==> config.mk <==
export PLATFORM = ihp-sg13g2
export DESIGN_NAME = multicycle_hazard_unit
export DESIGN_NICKNAME = d
export VERILOG_FILES = /design/src/rtl/hazard_pkg.sv /design/src/rtl/load_scoreboard.sv /design/src/rtl/multicycle_hazard_unit.sv
export SDC_FILE = /design/constraint.sdc
export NUM_CORES = 1
export LEC_CHECK = 0
export BUFFER_PORTS_ARGS = -buffer_cell sg13g2_buf_2
export CAP_MARGIN = 20
export CELL_PAD_IN_SITES_DETAIL_PLACEMENT = 0
export CELL_PAD_IN_SITES_GLOBAL_PLACEMENT = 1
export CORE_MARGIN = 35
export CORE_UTILIZATION = 42
export CTS_CLUSTER_SIZE = 4
export DETAILED_ROUTE_END_ITERATION = 10
export GPL_TIMING_DRIVEN = 1
export PLACE_DENSITY = 0.93
export SYNTH_ARGS = -nofsm -noshare
export SYNTH_HDL_FRONTEND = slang
export SYNTH_SLANG_ARGS = --single-unit
==> constraint.sdc <==
create_clock -name clk -period 1.9 [get_ports clk]
set_clock_uncertainty 0.1 [all_clocks]
set_input_delay 0.285 -clock clk [delete_from_list [all_inputs] [get_ports clk]]
set_output_delay 0.285 -clock clk [all_outputs]
set_load 0.02 [all_outputs]
==> src/rtl/hazard_pkg.sv <==
// rtl/hazard_pkg.sv - shared constants and stall-reason encodings for the hazard unit
package hazard_pkg;

   // Default register index width for the 32-entry register file
   localparam int REG_ADDR_W_DEF = 5;

   // Why the front end is not advancing this cycle
   typedef enum logic [1:0] {
      REASON_NONE    = 2'd0,
      REASON_LOAD    = 2'd1,
      REASON_FLUSH   = 2'd2,
      REASON_MEMWAIT = 2'd3
   } reason_e;

endpackage

==> src/rtl/load_scoreboard.sv <==
// rtl/load_scoreboard.sv - in-flight load tracker with ID source match logic
//
// Ports:
//   clk, rst          clock, synchronous active-high reset (clears all entries)
//   advance           shift the chain this cycle (low while memory freezes the pipe)
//   ex_load, ex_rd    load currently in EX and its destination register
//   src_rs, use_rs    first ID source register and whether it is read
//   src_rt, use_rt    second ID source register and whether it is read
//   hit               some read source depends on a load whose data is not yet forwardable
module load_scoreboard #(
   parameter int REG_ADDR_W = 5,
   parameter int LOAD_LAT   = 1
) (
   input  logic                  clk,
   input  logic                  rst,
   input  logic                  advance,
   input  logic                  ex_load,
   input  logic [REG_ADDR_W-1:0] ex_rd,
   input  logic [REG_ADDR_W-1:0] src_rs,
   input  logic                  use_rs,
   input  logic [REG_ADDR_W-1:0] src_rt,
   input  logic                  use_rt,
   output logic                  hit
);

   function automatic logic src_match(input logic [REG_ADDR_W-1:0] src,
                                      input logic                  used,
                                      input logic [REG_ADDR_W-1:0] rd);
      return used && (src != '0) && (src == rd);
   endfunction

   // Loads to r0 never create a dependency, so they are not tracked at all
   logic ex_valid;
   logic ex_hit;
   logic chain_hit;

   assign ex_valid = ex_load && (ex_rd != '0);
   assign ex_hit   = ex_valid && (src_match(src_rs, use_rs, ex_rd) ||
                                  src_match(src_rt, use_rt, ex_rd));
   assign hit      = ex_hit || chain_hit;

   generate
      if (LOAD_LAT > 1) begin : g_chain
         localparam int N = LOAD_LAT - 1;

         // Entry k holds the load that sat in EX k+1 advancing cycles ago
         logic [N-1:0]          vld_q, vld_d;
         logic [REG_ADDR_W-1:0] rd_q [N];
         logic [REG_ADDR_W-1:0] rd_d [N];
         logic                  hit_c;

         always_comb begin
            vld_d = vld_q;
            rd_d  = rd_q;
            if (advance) begin
               vld_d[0] = ex_valid;
               rd_d[0]  = ex_rd;
               for (int k = 1; k < N; k++) begin
                  vld_d[k] = vld_q[k-1];
                  rd_d[k]  = rd_q[k-1];
               end
            end
         end

         always_ff @(posedge clk) begin
            if (rst) begin
               vld_q <= '0;
               for (int k = 0; k < N; k++) begin
                  rd_q[k] <= '0;
               end
            end else begin
               vld_q <= vld_d;
               for (int k = 0; k < N; k++) begin
                  rd_q[k] <= rd_d[k];
               end
            end
         end

         always_comb begin
            hit_c = 1'b0;
            for (int k = 0; k < N; k++) begin
               if (vld_q[k] && (src_match(src_rs, use_rs, rd_q[k]) ||
                                src_match(src_rt, use_rt, rd_q[k]))) begin
                  hit_c = 1'b1;
               end
            end
         end

         assign chain_hit = hit_c;
      end else begin : g_none
         // Single-cycle latency: only the EX load can ever be a hazard
         assign chain_hit = 1'b0;
      end
   endgenerate

endmodule

==> src/rtl/multicycle_hazard_unit.sv <==
// rtl/multicycle_hazard_unit.sv - N-cycle load-use and control hazard controller beside ID
//
// Ports:
//   clk, rst                  clock, synchronous active-high reset
//   Id_Rs, Id_Rt              ID-stage source registers
//   Id_UseRs, Id_UseRt        ID instruction actually reads Rs / Rt
//   Ex_Rt, Ex_MemRead         EX-stage destination and load flag
//   Ex_BranchTaken            branch/jump resolved taken in EX
//   Mem_Wait                  data memory busy, whole pipeline frozen
//   PCWrite, IF_ID_Write      front-end advance enables
//   Control_Unit_Sel          1 passes control into ID/EX, 0 injects a bubble
//   IF_ID_Flush               squash the wrong-path instruction in IF/ID
//   Stall_Reason              none / load-use / flush / mem-wait
//   Stall_Cnt, Flush_Cnt      saturating event counters
module multicycle_hazard_unit
   import hazard_pkg::*;
#(
   parameter int REG_ADDR_W = REG_ADDR_W_DEF,
   parameter int LOAD_LAT   = 1,
   parameter int CNT_W      = 16
) (
   input  logic                  clk,
   input  logic                  rst,
   input  logic [REG_ADDR_W-1:0] Id_Rs,
   input  logic [REG_ADDR_W-1:0] Id_Rt,
   input  logic                  Id_UseRs,
   input  logic                  Id_UseRt,
   input  logic [REG_ADDR_W-1:0] Ex_Rt,
   input  logic                  Ex_MemRead,
   input  logic                  Ex_BranchTaken,
   input  logic                  Mem_Wait,
   output logic                  PCWrite,
   output logic                  IF_ID_Write,
   output logic                  Control_Unit_Sel,
   output logic                  IF_ID_Flush,
   output logic [1:0]            Stall_Reason,
   output logic [CNT_W-1:0]      Stall_Cnt,
   output logic [CNT_W-1:0]      Flush_Cnt
);

   localparam logic [CNT_W-1:0] CNT_MAX = '1;

   logic       load_hit;
   reason_e    reason;
   logic [CNT_W-1:0] stall_cnt_q, stall_cnt_d;
   logic [CNT_W-1:0] flush_cnt_q, flush_cnt_d;

   // The scoreboard ages even on bubble/flush cycles; only a memory freeze holds it
   load_scoreboard #(
      .REG_ADDR_W (REG_ADDR_W),
      .LOAD_LAT   (LOAD_LAT)
   ) u_scoreboard (
      .clk     (clk),
      .rst     (rst),
      .advance (!Mem_Wait),
      .ex_load (Ex_MemRead),
      .ex_rd   (Ex_Rt),
      .src_rs  (Id_Rs),
      .use_rs  (Id_UseRs),
      .src_rt  (Id_Rt),
      .use_rt  (Id_UseRt),
      .hit     (load_hit)
   );

   // Freeze beats flush beats load-use: a taken branch makes the ID instruction
   // wrong-path, so any dependency it appears to have is irrelevant.
   always_comb begin
      PCWrite          = 1'b1;
      IF_ID_Write      = 1'b1;
      Control_Unit_Sel = 1'b1;
      IF_ID_Flush      = 1'b0;
      reason           = REASON_NONE;
      if (rst) begin
         PCWrite          = 1'b0;
         IF_ID_Write      = 1'b0;
         Control_Unit_Sel = 1'b0;
      end else if (Mem_Wait) begin
         PCWrite     = 1'b0;
         IF_ID_Write = 1'b0;
         reason      = REASON_MEMWAIT;
      end else if (Ex_BranchTaken) begin
         IF_ID_Flush      = 1'b1;
         Control_Unit_Sel = 1'b0;
         reason           = REASON_FLUSH;
      end else if (load_hit) begin
         PCWrite          = 1'b0;
         IF_ID_Write      = 1'b0;
         Control_Unit_Sel = 1'b0;
         reason           = REASON_LOAD;
      end
   end

   assign Stall_Reason = reason;

   always_comb begin
      stall_cnt_d = stall_cnt_q;
      flush_cnt_d = flush_cnt_q;
      if (reason == REASON_LOAD && stall_cnt_q != CNT_MAX) begin
         stall_cnt_d = stall_cnt_q + CNT_W'(1);
      end
      if (reason == REASON_FLUSH && flush_cnt_q != CNT_MAX) begin
         flush_cnt_d = flush_cnt_q + CNT_W'(1);
      end
   end

   always_ff @(posedge clk) begin
      if (rst) begin
         stall_cnt_q <= '0;
         flush_cnt_q <= '0;
      end else begin
         stall_cnt_q <= stall_cnt_d;
         flush_cnt_q <= flush_cnt_d;
      end
   end

   assign Stall_Cnt = stall_cnt_q;
   assign Flush_Cnt = flush_cnt_q;

endmodule

==> results of run 1 <==
-- worst register-to-register path, delay by kind of cell (launching register included) --
family | cells | stage delay (ns)
flops | 1 | 0.25
buf+inv | 1 | 0.19
mux | 1 | 0.13
simple gates | 5 | 0.84
-- placed cells by master (no fill, tap or decap) --
| cell | synthesis | routed |
|---|---|---|
| mux2_1 | 14 | 14 |
| nor2_2 | 1 | 1 |
| a21oi_1 | 8 | 8 |
| nand3b_1 | 3 | 3 |
| nor3_1 | 11 | 11 |
| o21ai_1 | 8 | 8 |
| nand2b_1 | 2 | 2 |
| and2_1 | 6 | 6 |
| nand3_1 | 14 | 14 |
| dfrbpq_1 | 32 | 32 |
| nor2_1 | 32 | 32 |
| nand2_1 | 8 | 8 |
| and4_1 | 6 | 6 |
| buf_1 | 7 | 10 |
| inv_1 | 14 | 14 |
| nor3_2 | 8 | 8 |
| and3_1 | 1 | 1 |
| nor4_2 | 2 | 2 |
| buf_4 | 2 | 9 |
| a221oi_1 | 2 | 2 |
| xnor2_1 | 7 | 7 |
| buf_2 | 0 | 61 |
| tiehi | 1 | 32 |
| nor2b_1 | 16 | 16 |
| nand4_1 | 6 | 6 |
| or3_1 | 1 | 1 |
| or2_1 | 4 | 4 |
| nor4_1 | 8 | 8 |
| xor2_1 | 6 | 6 |
-- cell type report --
type	count	share of cell area (%)
Sequential cell	32	34.8
Tie cell	32	5.15
Inverter	14	1.69
Clock buffer	9	2.90
Multi-Input combinational cell	174	41.6
Timing Repair Buffer	71	13.9
-- per-layer routing --
metal,track usage [%],share of wire [%]
Metal5,0,0
Metal3,7.33,49
Metal2,9.19,51
Metal4,0,0.24
-- worst max-delay path by stage --
stage	from	cells after the start	endpoint	slack (ns)
2_1_floorplan	Stall_Cnt[0]$_SDFFE_PP0P_	9	Stall_Cnt[4]$_SDFFE_PP0P_	0.43
3_3_place_gp	Ex_Rt[0]	8	Stall_Cnt[6]$_SDFFE_PP0P_	0.19
3_5_place_dp	Ex_Rt[0]	9	Stall_Cnt[2]$_SDFFE_PP0P_	0.13
4_1_cts	Stall_Cnt[0]$_SDFFE_PP0P_	7	Stall_Cnt[6]$_SDFFE_PP0P_	0.26
5_1_grt	Stall_Cnt[0]$_SDFFE_PP0P_	7	Stall_Cnt[6]$_SDFFE_PP0P_	0.13
6_report	Stall_Cnt[0]$_SDFFE_PP0P_	7	Stall_Cnt[6]$_SDFFE_PP0P_	0.27
-- kinds of logic after synthesis --
group | after synthesis | share of synthesized area [%]
buf+inv | 25 | 6.12
xor+xnor | 13 | 5.13
compound gates | 18 | 4.74
flops | 32 | 42.6
other cells | 1 | 0.197
simple gates | 129 | 34.3
mux | 14 | 6.91
-- flip-flops by register name (all words and copies together), names as in the netlist --
name	count
Stall_Cnt	16
Flush_Cnt	16
-- power groups by stage --
stage / combinational (mW) / clock (mW) / sequential, mW
floorplan: 0.0435 / 0 / 0.927
global placement: 0.0781 / 0 / 0.926
detailed placement: 0.0801 / 0 / 0.926
CTS: 0.0804 / 0.338 / 0.915
global route: 0.0893 / 0.363 / 0.915
finish: 0.0804 / 0.327 / 0.916
==> results.md, run 1 <==
- Outcome: finished, final reports clean
- Hold path endpoint: Flush_Cnt[2]$_SDFFE_PP0P_
- RSZ-0062 raised after global routing: no
- Vias/cell: roughly 5.3
- Top cells by count, synth: dfrbpq_1 (32), nor2_1 (32), nor2b_1 (16)
- Area contributors post-synth: dfrbpq_1 (43%), mux2_1 (6.9%), nor2_1 (6.3%)
- Leakage: between 200 and 300 nW
- Clock slew at reported path FFs: 0.04 ns
- Sw Share: 15.4%
- Crit path cell chain: nand4_1, or2_1, nor3_2, and2_1, buf_2, nor4_1, mux2_1
- Fin util: 53.4%
- DRC violation count after routing: 0
- Final Hold Fails: 0
- Number of nets in the layout: 356
- FF+latch area: 1570 µm²
- Number of diodes: 0
- Clk sinks: 32
- Reg2reg end: Stall_Cnt[6]$_SDFFE_PP0P_
- Largest net degree at the start of global routing: 9
- Worst-path fanout max: 8
- Reg2Reg Depth: 7
- Fin crit period: roughly 1.6 ns
- Post-DP Area: 4380 µm²
- GRT Overall Usage: a little over 4%
- H-tree depth: 3
- Worst setup EP type: register
- Tot Pwr: between 1 and 1.5 mW
- Yosys reg bits: 32
- Routed wl Metal3: 3870 µm
- MaxCap Viol Count: 0
- Post-DRT Antenna Nets: 0
- Pins over their fanout limit: 0
- Min-delay src: Flush_Cnt[2]$_SDFFE_PP0P_
- Die Footprint: roughly 27000 µm²
- Clock network power share: between 20% and 30%
- Startpoint types: register
- Post_cts resized: 0
- Internal: 1.12 mW
- Worst reg-to-reg setup slack: 0.27 ns
- Hold depth: 1
- Placed cells: approximately 320
- Reg power frac: 69.2%
- CTS tree: done
- Post-synthesis cell area: about 3700 µm²
- Largest area contributor in the netlist: dfrbpq_1
- # setup viols final: 0
- Power per cell area: approximately 290 nW/µm²
- Core Area: around 8400 µm²
- Crit path largest cell delay: ~0.25 ns
- Vias in the first global route: between 1500 and 2000
- Num CTS Buffers: 9
- Distinct cells, synth: 30
- Top-area cell type share of the netlist area: ~43%
- Peak VDD IR: 0.00163 V
- Synthesized area per cell: approximately 16 µm²
- Clock root cell: buf_4
- Clk buf depth: 2
- Worst R2R Start: Stall_Cnt[0]$_SDFFE_PP0P_
- Drt first pass iters: 4
- Final Worst Setup Slack: around 0.27 ns
- Worst path bufs/invs: 1
- FMAX: just over 600 MHz
- N_taps: 0
- Total Wirelength: around 7900 µm
- Initial antenna violation count: 0
- Routed len/inst: ~24 µm
- Tcrit/Tclk final: a little under nine tenths
- Seq/Total Area, Yosys: 42.6%
- Area Growth Syn to Fin: 22.7%
- Total Neg Setup Slack: 0 ns
- Clock Latency Late Sink: about 0.22 ns
- Combinational share of power: under 10%
- Chip Width: about 160 µm
- Hold_ws: between 0.2 and 0.25 ns
- Required @ worst endpoint: around 1.9 ns
- # rows: 24
- Die Height: between 150 and 200 µm
- CTS Hold Bufs: 0
- Multi-input gate area: about 1900 µm²
- Top delay family on crit path: simple AND/OR/NAND/NOR gates
- Fin cells: between 300 and 400
- Hold Path Class: reg2reg
- YS warnings: 1
- Rel. slew slack: between 80% and 90%
- First-pass GRT wire length: about 12000 µm
- Post-route Metal2 wirelength: about 4000 µm
- Pre-CTS WS: 0.127 ns
- Vias after detailed routing: 1771
- Post-synthesis cell count: 232
- Post-route design area: ~4500 µm²
- FILL cells: between 500 and 600
- Final Max Tran Viols: 0
- Placer Congestion: 0.562
- Crit path DAT: between 1.5 and 2 ns
- Critical path class: reg2reg
- Starting Density: 43.5%
- Post-CTS Setup Bufs: 0
- DR iter-0 viols: 64
- Hpwl dp: around 6600 µm
- Boundary Pins: 60
- Slowest-stage cell, CP: dfrbpq_1
- Total gr overflow: 0
- Detail Route Metal4 WL: between 15 and 20 µm
- Buffers on Ports: between 50 and 60
- Layout cell share with drive strength beyond 1: roughly a quarter
- Post-synth top flop: dfrbpq_1
- Net switching power: between 200 and 250 µW
- Slew @ Worst Pin: 0.281 ns
Note: power is estimated with default switching activity, not from simulation.
==> inputs of run 2 (changes only) <==
- clock period: 1.9 -> 1.8 ns (I/O delays scaled with it)
==> run 2 against run 1 <==
Effect of this change:
- critical path depth unchanged
- clock-buffer cell count is the same
- utilization is 0.26 points higher
- first-iteration DRC count grew 110%
- fmax is 0.18% higher
- final cell count rose by 0.30%
- register-to-register slack worse by 0.097 ns
- flip-flop and latch count stayed put
- clock power increased by 5%
- die area is the same
- critical endpoint is now Stall_Cnt[14]$_SDFFE_PP0P_
- highest routed layer is now Metal5
==> results.md, run 2 (synthesis results as in run 1) <==
- H-tree depth: 3 (unchanged)
- Die Footprint: 26800 µm² (unchanged)
- Slew @ Worst Pin: 0.307 ns (was 0.281 ns)
- Clock root cell: buf_4 (unchanged)
- FMAX: 614 MHz (was 613 MHz)
- Peak VDD IR: 0.00358 V (was 0.00163 V)
- Post-CTS Setup Bufs: 0 (unchanged)
- Num CTS Buffers: 9 (unchanged)
- RSZ-0062 raised after global routing: no (unchanged)
- Crit path DAT: 1.61 ns (was 1.63 ns)
- First-pass GRT wire length: 11900 µm (was 12000 µm)
- Detail Route Metal4 WL: 130 µm (was 19 µm)
- Clock slew at reported path FFs: 0.04 ns (about the same)
- Most used cell, CP: or2_1
- Vias in the first global route: 1860 (was 1862)
- CTS Hold Bufs: 0 (unchanged)
- Fin crit period: 1.63 ns (about the same)
- Vias after detailed routing: 1755 (was 1771)
- Slowest-stage cell, CP: nand4_1 (was dfrbpq_1)
- CTS tree: done (unchanged)
- FILL cells: 511 (was 508)
- Power per cell area: 308 nW/µm² (was 293 nW/µm²)
- GRT Overall Usage: 4.07% (was 4.09%)
- Final Hold Fails: 0 (unchanged)
- Total gr overflow: 0 (unchanged)
- Number of nets in the layout: 357 (was 356)
- Pins over their fanout limit: 0 (unchanged)
- Crit path largest cell delay: 0.27 ns (was 0.25 ns)
- Starting Density: 43.5% (unchanged)
- Boundary Pins: 60 (unchanged)
- Worst-path fanout max: 7 (was 8)
- Reg2Reg Depth: 7 (unchanged)
- DRC violation count after routing: 0 (unchanged)
- Final Worst Setup Slack: 0.173 ns (was 0.270 ns)
- Pre-CTS WS: 0.0922 ns (was 0.127 ns)
- Initial antenna violation count: 0 (unchanged)
- Clk buf depth: 2 (unchanged)
- Layout cell share with drive strength beyond 1: 24.3% (was 24.4%)
- Vias/cell: 5.27 (was 5.33)
- Final Max Tran Viols: 0 (unchanged)
- Tcrit/Tclk final: 90.4% (was 85.8%)
- Chip Width: 164 µm (unchanged)
- Worst reg-to-reg setup slack: 0.17 ns (was 0.27 ns)
- DR iter-0 viols: 135 (was 64)
- Commonest non-fill, non-tap cell in the layout: buf_2 (unchanged)
- Routed len/inst: 23.2 µm (was 23.9 µm)
- Worst setup EP type: register (unchanged)
- Post-route Metal2 wirelength: 3680 µm (was 4050 µm)
- Placer Congestion: 0.555 (was 0.562)
- Number of diodes: 0 (unchanged)
- Die Height: 164 µm (unchanged)
- Post_cts resized: 0 (unchanged)
- Clk sinks: 32 (unchanged)
- Hpwl dp: 6460 µm (was 6640 µm)
- Startpoint types: register (unchanged)
- Hold Path Class: reg2reg (unchanged)
- Critical path class: reg2reg (unchanged)
- # setup viols final: 0 (unchanged)
- Required @ worst endpoint: 1.78 ns (was 1.90 ns)
- MaxCap Viol Count: 0 (unchanged)
- Outcome: finished, final reports clean (unchanged)
- Crit path from: Stall_Cnt[0]$_SDFFE_PP0P_ (unchanged)
- Post-DRT Antenna Nets: 0 (unchanged)
- Drt first pass iters: 4 (unchanged)
- Buffers on Ports: 59 (unchanged)
- Clock Latency Late Sink: 0.22 ns (about the same)
- Rel. slew slack: 87.7% (was 88.8%)
- Largest net degree at the start of global routing: 9 (unchanged)
- N_taps: 0 (unchanged)
- Worst setup path end: Stall_Cnt[14]$_SDFFE_PP0P_ (was Stall_Cnt[6]$_SDFFE_PP0P_)
- Reg2reg end: Stall_Cnt[14]$_SDFFE_PP0P_ (was Stall_Cnt[6]$_SDFFE_PP0P_)
- Area Growth Syn to Fin: 23.2% (was 22.7%)
- Leakage: 257 nW (was 260 nW)
- Routed wl Metal3: 3900 µm (was 3870 µm)
- # rows: 24 (unchanged)
- Hold_ws: 0.215 ns (was 0.214 ns)
- Crit path cell chain: nand4_1, or2_1, buf_1, nor3_2, nand3_1, or2_1, a221oi_1 (was nand4_1, or2_1, nor3_2, and2_1, buf_2, nor4_1, mux2_1)
- Commonest cells after routing, fill and taps aside: buf_2 (60), dfrbpq_1 (32), tiehi (32), nor2_1 (32), nor2b_1 (16) (was buf_2 (61), dfrbpq_1 (32), tiehi (32), nor2_1 (32), nor2b_1 (16))
- Total Wirelength: 7720 µm (was 7950 µm)
- Worst R2R Start: Stall_Cnt[0]$_SDFFE_PP0P_ (unchanged)
- Total Neg Setup Slack: 0 ns (unchanged)
- Core Area: 8450 µm² (unchanged)
==> run 2: final cells by class <==
cell class / count / area, µm² / share of cell area [%]
Multi-Input combinational cell: 174 / 1880 / 41.4
Sequential cell: 32 / 1570 / 34.6
Timing Repair Buffer: 72 / 648 / 14.3
Tie cell: 32 / 232 / 5.13
Clock buffer: 9 / 131 / 2.88
Inverter: 14 / 76.2 / 1.68
==> run 2: worst min path at each step <==
stage	startpoint	to	cells past startpoint
6_report	Flush_Cnt[2]$_SDFFE_PP0P_	Flush_Cnt[2]$_SDFFE_PP0P_	1
5_1_grt	rst	Flush_Cnt[6]$_SDFFE_PP0P_	4
4_1_cts	rst	Flush_Cnt[6]$_SDFFE_PP0P_	4
3_5_place_dp	Flush_Cnt[2]$_SDFFE_PP0P_	Flush_Cnt[2]$_SDFFE_PP0P_	1
3_3_place_gp	Flush_Cnt[2]$_SDFFE_PP0P_	Flush_Cnt[2]$_SDFFE_PP0P_	1
2_1_floorplan	Flush_Cnt[5]$_SDFFE_PP0P_	Flush_Cnt[5]$_SDFFE_PP0P_	2
==> run 2: power by group <==
group / switching [mW] / total (mW) / internal, mW
Sequential: 0.00221 / 0.966 / 0.964
Clock: 0.160 / 0.343 / 0.182
Combinational: 0.0495 / 0.0847 / 0.0351
==> run 2: critical path, delay by kind of cell, from the launching register on <==
| kind | cells | cell delay (ns) |
|---|---|---|
| flops | 1 | 0.25 |
| buf+inv | 1 | 0.14 |
| simple gates | 5 | 0.87 |
| compound gates | 1 | 0.14 |
==> run 2: layer usage <==
layer | vias to the layer above | GRT usage [%] | share of wire (%)
Metal2 | 728 | 9.20 | 48
Metal4 | 2 | 0 | 1.7
Metal5 | - | 0 | 0.078
Metal3 | 30 | 7.27 | 51
Metal1 | 995 | - | -
==> run 2: metrics by stage <==
stage               utilization (%)  std cells  instance area (µm²)  power (mW)
detailed placement             52.1        324                 4400        1.06
finish                         53.6        333                 4530        1.39
CTS                            53.6        333                 4530        1.41
floorplan                         -        263                 3900        1.02
global route                   53.6        333                 4530        1.44
global placement               52.1        324                 4400        1.06
==> inputs of run 3 (changes only) <==
- GPL_ROUTABILITY_DRIVEN: not set -> 0
- MAX_ROUTING_LAYER: not set -> Metal4
==> run 3 against run 2 <==
Effect of this change:
- sequential power hardly changed
- flip-flop and latch count is the same
- worst setup slack about the same
- fmax barely moved
- final cell count is the same
- total power barely moved
- die area unchanged
- routed wire length rose by 0.12%
- clock power hardly changed
- critical endpoint unchanged
==> results.md, run 3 (synthesis results as in run 1) <==
- Outcome: finished, final reports clean (unchanged)
- Layout cell share with drive strength beyond 1: 24.3% (unchanged)
- Post-CTS Setup Bufs: 0 (unchanged)
- First-pass GRT wire length: 11900 µm (about the same)
- Tot Pwr: 1.40 mW (was 1.39 mW)
- # setup viols final: 0 (unchanged)
- Chip Width: 164 µm (unchanged)
- Clk sinks: 32 (unchanged)
- Hold Path Class: reg2reg (unchanged)
- N_taps: 0 (unchanged)
- Clock slew at reported path FFs: 0.04 ns (about the same)
- Combinational share of power: 6.1% (about the same)
- Boundary Pins: 60 (unchanged)
- CTS tree: done (unchanged)
- H-tree depth: 3 (unchanged)
- # rows: 24 (unchanged)
- Power per cell area: 308 nW/µm² (about the same)
- Worst-path fanout max: 7 (unchanged)
- Internal: 1.18 mW (about the same)
- Number of diodes: 0 (unchanged)
- Pins over their fanout limit: 0 (unchanged)
- Routed len/inst: 23.2 µm (about the same)
- RSZ-0062 raised after global routing: no (unchanged)
- Peak VDD IR: 0.00356 V (was 0.00358 V)
- Leakage: 257 nW (unchanged)
- CTS Hold Bufs: 0 (unchanged)
- Die Footprint: 26800 µm² (unchanged)
- Fin crit period: 1.63 ns (about the same)
- Total Neg Setup Slack: 0 ns (unchanged)
- Die Height: 164 µm (unchanged)
- Largest net degree at the start of global routing: 9 (unchanged)
- Vias in the first global route: 1864 (was 1860)
- Core Area: 8450 µm² (unchanged)
- Slew @ Worst Pin: 0.308 ns (was 0.307 ns)
- Required @ worst endpoint: 1.78 ns (about the same)
- Crit path DAT: 1.61 ns (about the same)
- Final Max Tran Viols: 0 (unchanged)
- Num CTS Buffers: 9 (unchanged)
- Hpwl dp: 6460 µm (unchanged)
- Clock Latency Late Sink: 0.22 ns (about the same)
- Clock root cell: buf_4 (unchanged)
- Clk buf depth: 2 (unchanged)
- Worst setup EP type: register (unchanged)
- Buffers on Ports: 59 (unchanged)
- Post-DRT Antenna Nets: 0 (unchanged)
- FMAX: 614 MHz (about the same)
- Reg power frac: 69.3% (about the same)
- MaxCap Viol Count: 0 (unchanged)
- Drt first pass iters: 4 (unchanged)
- Post-route design area: 4530 µm² (unchanged)
- Final Hold Fails: 0 (unchanged)
- Total gr overflow: 0 (unchanged)
- Initial antenna violation count: 0 (unchanged)
- Clock network power share: 24.7% (was 24.6%)
- Post-DP Area: 4400 µm² (unchanged)
- DRC violation count after routing: 0 (unchanged)
- Sw Share: 15.3% (was 15.2%)
- Commonest cells after routing, fill and taps aside: buf_2 (60), dfrbpq_1 (32), tiehi (32), nor2_1 (32), nor2b_1 (16) (unchanged)
- Area Growth Syn to Fin: 23.2% (unchanged)
- Net switching power: 213 µW (was 212 µW)
- Tcrit/Tclk final: 90.4% (about the same)
- Startpoint types: register (unchanged)
- Number of nets in the layout: 357 (unchanged)
- Vias/cell: 5.23 (was 5.27)
- Vias after detailed routing: 1743 (was 1755)
- DR iter-0 viols: 107 (was 135)
- Post_cts resized: 0 (unchanged)
- Starting Density: 43.5% (unchanged)
- GRT Overall Usage: 5.65% (was 4.07%)
- Critical path class: reg2reg (unchanged)
- Rel. slew slack: 87.7% (about the same)
- Total Wirelength: 7730 µm (was 7720 µm)
- Commonest non-fill, non-tap cell in the layout: buf_2 (unchanged)
==> run 3: power by group through the flow <==
stage	combinational [mW]	sequential (mW)	clock, mW
2_1_floorplan	0.0459	0.978	0
3_3_place_gp	0.0830	0.977	0
3_5_place_dp	0.0848	0.977	0
4_1_cts	0.0850	0.966	0.356
5_1_grt	0.0949	0.966	0.383
6_report	0.0846	0.966	0.344
==> run 3: stage by stage <==
| step | cells | hold WS (ns) | setup WS (ns) | util [%] |
|---|---|---|---|---|
| floorplan | 263 | 0.243 | 0.333 | - |
| global placement | 324 | 0.209 | 0.131 | 52.1 |
| detailed placement | 324 | 0.209 | 0.0922 | 52.1 |
| CTS | 333 | 0.215 | 0.175 | 53.6 |
| global route | 333 | 0.217 | 0.0275 | 53.6 |
| finish | 333 | 0.216 | 0.172 | 53.6 |
==> run 3: layer usage <==
layer   up-vias  track usage (%)  wire length (µm)
Metal2      732             9.25              3750
Metal5        -                -                 0
Metal1      995                -                 -
Metal3       16             7.27              3900
Metal4        0                0                75
==> run 3: worst max-delay path: stages (launching register included) <==
cell,delay [ns]
dfrbpq_1,0.25
nand4_1,0.26
or2_1,0.19
buf_1,0.14
nor3_2,0.14
nand3_1,0.14
or2_1,0.13
a221oi_1,0.14
==> run 3: final timing paths <==
| path | startpoint | slack [ns] | cells past startpoint | end |
|---|---|---|---|---|
| max | Stall_Cnt[0]$_SDFFE_PP0P_ | 0.17 | 7 | Stall_Cnt[14]$_SDFFE_PP0P_ |
| min | Flush_Cnt[2]$_SDFFE_PP0P_ | 0.22 | 1 | Flush_Cnt[2]$_SDFFE_PP0P_ |
| max reg2reg | Stall_Cnt[0]$_SDFFE_PP0P_ | 0.17 | 7 | Stall_Cnt[14]$_SDFFE_PP0P_ |
| min reg2reg | Flush_Cnt[2]$_SDFFE_PP0P_ | 0.22 | 1 | Flush_Cnt[2]$_SDFFE_PP0P_ |
==> run 3: cell type report <==
| class | instances | area [µm²] |
|---|---|---|
| tie cells | 32 | 232 |
| flip-flops and latches | 32 | 1570 |
| clock buffers | 9 | 131 |
| fillers | 511 | 3920 |
| inverters | 14 | 76.2 |
| multi-input cells | 174 | 1880 |
| repair buffers | 72 | 648 |
